## config.mk

```make
export PLATFORM = ihp-sg13g2
export DESIGN_NAME = tile_rom_responder
export DESIGN_NICKNAME = d
export VERILOG_FILES = /design/src/rtl/tile_rom_pkg.sv /design/src/rtl/tile_rom_responder.sv
export SDC_FILE = /design/constraint.sdc
export NUM_CORES = 1
export LEC_CHECK = 0
export ABC_AREA = 1
export BUFFER_PORTS_ARGS = -buffer_cell sg13g2_buf_4
export CORE_MARGIN = 24
export CORE_UTILIZATION = 30
export CTS_CLUSTER_SIZE = 6
export DETAILED_ROUTE_END_ITERATION = 8
export GPL_TIMING_DRIVEN = 1
export PLACE_DENSITY_LB_ADDON = 0.08
export RECOVER_POWER = 25
export SLEW_MARGIN = 30
export SYNTH_ARGS = -nofsm -noshare
export SYNTH_HDL_FRONTEND = slang
export SYNTH_SLANG_ARGS = --single-unit
```

## constraint.sdc

```tcl
create_clock -name CLK_32M -period 1.97 [get_ports CLK_32M]
set_clock_uncertainty 0.05 [all_clocks]
set_input_delay 0.197 -clock CLK_32M [delete_from_list [all_inputs] [get_ports CLK_32M]]
set_output_delay 0.197 -clock CLK_32M [all_outputs]
set_load 0.02 [all_outputs]
```

## src/rtl/tile_rom_pkg.sv

```systemverilog
// tile_rom_pkg: shared widths, pending-slot type and FSM states for tile_rom_responder.
package tile_rom_pkg;
  localparam int IDX_W  = 20;
  localparam int DATA_W = 32;
  typedef struct packed {
    logic [IDX_W-1:0] addr;
  } rom_req_t;
  typedef enum logic {IDLE, BUSY} state_t;
endpackage

```

## src/rtl/tile_rom_responder.sv

```systemverilog
// tile_rom_responder: bridges one tile layer's ROM fetch port onto an SDRAM controller channel.
// Optional one-entry row cache enabled by TILE_ROM_RESP_CACHE_EN.
module tile_rom_responder
  import tile_rom_pkg::*;
#(
  parameter logic [24:0] BASE_ADDR = 25'h0,
  parameter int          ADDR_W    = 25
) (
  input  logic              CLK_32M,
  input  logic              RESET_N,
  input  logic              sdr_req,
  input  logic [IDX_W-1:0]  sdr_addr,
  output logic [DATA_W-1:0] sdr_data,
  output logic              sdr_rdy,
  input  logic              rom_loading,
  output logic [ADDR_W-1:0] ram_addr,
  output logic              ram_req,
  input  logic              ram_ack,
  input  logic [DATA_W-1:0] ram_data,
  output logic              overrun
);
  state_t state_q, state_d;
  logic [ADDR_W-1:0] ram_addr_q, ram_addr_d;
  logic [DATA_W-1:0] sdr_data_q, sdr_data_d;
  logic sdr_rdy_q, sdr_rdy_d, overrun_q, overrun_d, pend_vld_q, pend_vld_d;
  rom_req_t pend_q, pend_d;
  logic hit;
  logic [DATA_W-1:0] hit_data;

  function automatic logic [ADDR_W-1:0] map_addr(input logic [IDX_W-1:0] a);
    return ADDR_W'(BASE_ADDR) + ADDR_W'({a, 2'b00});
  endfunction

`ifdef TILE_ROM_RESP_CACHE_EN
  logic c_vld_q, c_vld_d;
  logic [IDX_W-1:0] c_idx_q, c_idx_d, cur_q, cur_d;
  logic [DATA_W-1:0] c_data_q, c_data_d;
  // a hit right after a completion is sent to SDRAM so sdr_rdy never pulses twice in a row
  assign hit      = c_vld_q && (c_idx_q == sdr_addr) && !pend_vld_q && !sdr_rdy_q;
  assign hit_data = c_data_q;
  always_comb begin
    cur_d    = (state_q == IDLE && !rom_loading) ? (pend_vld_q ? pend_q.addr : sdr_addr) : cur_q;
    c_vld_d  = rom_loading ? 1'b0 : (state_q == BUSY && ram_ack) ? 1'b1 : c_vld_q;
    c_idx_d  = (state_q == BUSY && ram_ack) ? cur_q : c_idx_q;
    c_data_d = (state_q == BUSY && ram_ack) ? ram_data : c_data_q;
  end
  always_ff @(posedge CLK_32M or negedge RESET_N) begin
    if (!RESET_N) begin
      c_vld_q  <= 1'b0;
      c_idx_q  <= '0;
      c_data_q <= '0;
      cur_q    <= '0;
    end else begin
      c_vld_q  <= c_vld_d;
      c_idx_q  <= c_idx_d;
      c_data_q <= c_data_d;
      cur_q    <= cur_d;
    end
  end
`else
  assign hit      = 1'b0;
  assign hit_data = '0;
`endif

  always_comb begin
    state_d    = state_q;
    ram_addr_d = ram_addr_q;
    sdr_data_d = sdr_data_q;
    sdr_rdy_d  = 1'b0;
    overrun_d  = overrun_q;
    pend_vld_d = pend_vld_q;
    pend_d     = pend_q;
    if (state_q == IDLE) begin
      if (!rom_loading && pend_vld_q) begin
        state_d    = BUSY;
        ram_addr_d = map_addr(pend_q.addr);
        pend_vld_d = sdr_req;
        if (sdr_req) pend_d.addr = sdr_addr;
      end else if (sdr_req && !rom_loading && hit) begin
        sdr_rdy_d  = 1'b1;
        sdr_data_d = hit_data;
      end else if (sdr_req && !rom_loading) begin
        state_d    = BUSY;
        ram_addr_d = map_addr(sdr_addr);
      end else if (sdr_req) begin
        pend_vld_d  = 1'b1;
        pend_d.addr = sdr_addr;
        overrun_d   = overrun_q | pend_vld_q;
      end
    end else begin
      if (sdr_req) begin
        pend_vld_d  = 1'b1;
        pend_d.addr = sdr_addr;
        overrun_d   = overrun_q | pend_vld_q;
      end
      if (ram_ack) begin
        sdr_data_d = ram_data;
        sdr_rdy_d  = 1'b1;
        state_d    = IDLE;
      end
    end
  end

  always_ff @(posedge CLK_32M or negedge RESET_N) begin
    if (!RESET_N) begin
      state_q    <= IDLE;
      ram_addr_q <= '0;
      sdr_data_q <= '0;
      sdr_rdy_q  <= 1'b0;
      overrun_q  <= 1'b0;
      pend_vld_q <= 1'b0;
      pend_q     <= '0;
    end else begin
      state_q    <= state_d;
      ram_addr_q <= ram_addr_d;
      sdr_data_q <= sdr_data_d;
      sdr_rdy_q  <= sdr_rdy_d;
      overrun_q  <= overrun_d;
      pend_vld_q <= pend_vld_d;
      pend_q     <= pend_d;
    end
  end

  assign ram_req  = (state_q == BUSY);
  assign ram_addr = ram_addr_q;
  assign sdr_data = sdr_data_q;
  assign sdr_rdy  = sdr_rdy_q;
  assign overrun  = overrun_q;
endmodule

```

==> summary.md <==
| Metric | Value |
|---|---|
| Status | finished, violations left |
| Failing checks | max-fanout violations |
| Worst skew pair latency | 290 ps |
| Hold EP | ram_req |
| Share of cells above drive strength 1 | 0.266 |
| Pins over their fanout limit | 1 |
| Core Rows | 36 |
| Cell Area, Synth | between 0.005 and 0.006 mm2 |
| Core area | 0.0192 mm2 |
| Path depth of the worst reg2reg path | 6 |
| Num CTS Buffers | 17 |
| CTS Buffer Depth | 2 |
| Root Buffer | buf_8 |
| R2r setup slk | roughly 700 ps |
| Hold Startpoint | ram_ack |
| Area grow syn2layout | 41.4% |
| Initial antenna violation count | 0 |
| CTS sink count | 76 |
| Crit end category | flip-flop |
| Minimum clock period | 1270 ps |
| First DRT Iteration DRCs | 102 |
| Area of the multi-input gates | 0.00205 mm2 |
| Overall Power | between 5 and 6 mW |
| FF-to-FF Start | ram_req |
| Number of post-CTS setup repair buffers | 0 |
| Metal3 wire length | 6310 um |
| CP required | approximately 2100 ps |
| Synthesized flop and latch total | 76 |
| Final Cycle Share | 0.646 |
| Worst-case vdd ir drop | 10.6 mV |
| Critical path's top delay family | simple AND/OR/NAND/NOR gates |
| Initial Utilization | 0.312 |
| CP max-delay cell | nand2b_1 |
| First drt pass iteration count | 4 |
| Final Util | 0.442 |
| Largest net degree at the start of global routing | 17 |
| Final Hold Fails | 0 |
| CTS tree | done |
| Placer Congestion | 0.525 |
| Register area | 0.00372 mm2 |
| Setup TNS | 0 ps |
| Die width | 189 um |
| Vias per cell | 5.36 |
| Nets@finish | ~530 |
| Worst-path clk slew | roughly 30 ps |
| Via count | between 2k and 3k |
| Final WL | 14400 um |
| First-pass GRT wire length | 21500 um |
| CTS HTree Levels | 4 |
| Worst Tran Pin Value | 255 ps |
| Routed len/inst | 30.2 um |
| Buffers on Ports | about 110 |
| Post-placement cell count | about 460 |
| Chip height | about 190 um |
| Antenna diodes | 0 |
| CP Launch Type | flip-flop |
| PwrDens | 652 mW/mm2 |
| Crit-path max cell delay | 230 ps |
| N_taps | 0 |
| Metal4 Wirelength | 23 um |
| Final non-filler cell total | around 480 |
| Lkg Pwr | 739 nW |
| Ys Warns | 1 |
| Avg Cell Area, Syn | 18.2 um2 |
| Relative slew slack | 0.898 |
| Post-route ant nets | 0 |
| Post-synthesis sequential area ratio | 0.621 |
| Die area | 0.0359 mm2 |
| Cell variety after synth | 11 |
| GR Util All Layers | 0.0556 |
| PostCTS Resize Cnt | 0 |
| RSZ-0062 raised after global routing | false |
| Max Fclk | 786 MHz |
| Fin. max-slew vios | 0 |
| CP Cell Sequence | nor2_1 > nand2b_1 > nand2_1 > buf_1 > nand2_1 > nand2_1 |
| CP Class | reg2reg |
| Final WS setup | 698 ps |
| Dpl hpwl | 11700 um |
| RR Endpoint | pend_q[0] |
| Synth Instances | approximately 330 |
| Filler Cell Count | 1144 |
| Final setup fails | 0 |
| Critical Path AT | 1390 ps |
| Maxcap violations | 0 |
| Hold-fix buffers, CTS | 0 |
| Residual DRC count | 0 |
| CP max FO | 8 |
| Metal2 wire length | between 8000 and 9000 um |
| Most used cell, CP | nand2_1 |
| Global route total overflow | 0 |
| IO Count | 117 |
| Worst hold path class | in2reg |
| CP bufs+invs | 1 |
| Hold path cells | 2 |
| Post-Place Worst Slack | around 660 ps |
| Vias in the first global route | 2893 |
==> report_power, final <==
group          internal, mW  switching, mW
Sequential             2.58          0.141
Clock                  1.22          0.510
Combinational         0.563          0.519
==> kinds of logic after synthesis <==
family | synth area share
buffers and inverters | 0.0363
AOI/OAI and AO/OA | 0.00454
and+or+nand+nor | 0.240
muxes | 0.0968
other | 0.00121
DFF | 0.621
==> how the worst max path moves through the flow <==
stage | slack [ps] | startpoint | to | depth (start not counted)
detailed placement | 660 | rom_loading | pend_q[0] | 7
floorplan | 1050 | ram_req | sdr_data[10] | 3
global placement | 650 | rom_loading | pend_q[6] | 7
finish | 700 | ram_req | pend_q[0] | 6
CTS | 690 | ram_req | pend_q[12] | 6
global route | 540 | ram_req | pend_q[8] | 6
==> through the flow <==
step / area (um2) / hold WS, ps
floorplan: 6030 / 216
global placement: 7720 / 225
detailed placement: 7720 / 228
CTS: 8490 / 12.7
global route: 8480 / 9.58
finish: 8480 / 21.6
==> Yosys cell counts <==
cell type | n | area [um2]
buf_1 | 17 | 123
buf_2 | 8 | 72.6
dfrbpq_1 | 76 | 3720
inv_1 | 4 | 21.8
mux2_1 | 32 | 581
nand2_1 | 144 | 1050
nand2b_1 | 3 | 27.2
nand3_1 | 40 | 363
nor2_1 | 1 | 7.26
o21ai_1 | 3 | 27.2
tielo | 1 | 7.26
==> metal layers <==
layer	up-vias	GRT usage	share of wire
Metal1	1410	-	-
Metal2	1135	0.139	0.56
Metal3	15	0.0888	0.44
Metal4	2	0	0.0016
Metal5	-	0	0.00014
==> final cells by class <==
class / count / area share
Multi-Input combinational cell: 223 / 0.242
Inverter: 4 / 0.00257
Clock inverter: 4 / 0.00257
Timing Repair Buffer: 149 / 0.222
Clock buffer: 17 / 0.0883
Sequential cell: 76 / 0.439
Tie cell: 5 / 0.00428
==> flip-flops by register name (all words and copies together) (netlist names) <==
register,count
overrun,1
pend_q,20
ram_req,1
pend_vld_q,1
sdr_rdy,1
sdr_data,32
ram_addr,20
==> worst register-to-register path: stages (launching register included) <==
cell	delay [ps]
dfrbpq_1	220
nor2_1	110
nand2b_1	230
nand2_1	210
buf_1	210
nand2_1	90
nand2_1	40
==> cells in the final DEF, fill, tap and decap left out <==
cell type,netlist,final
dfrbpq_1,76,76
nor2_1,1,1
nand2_1,144,144
buf_1,17,39
buf_8,0,1
mux2_1,32,32
buf_16,0,16
o21ai_1,3,3
nand2b_1,3,3
tielo,1,5
buf_4,0,110
nand3_1,40,40
inv_1,4,8
(Power assumes the default switching activity.)
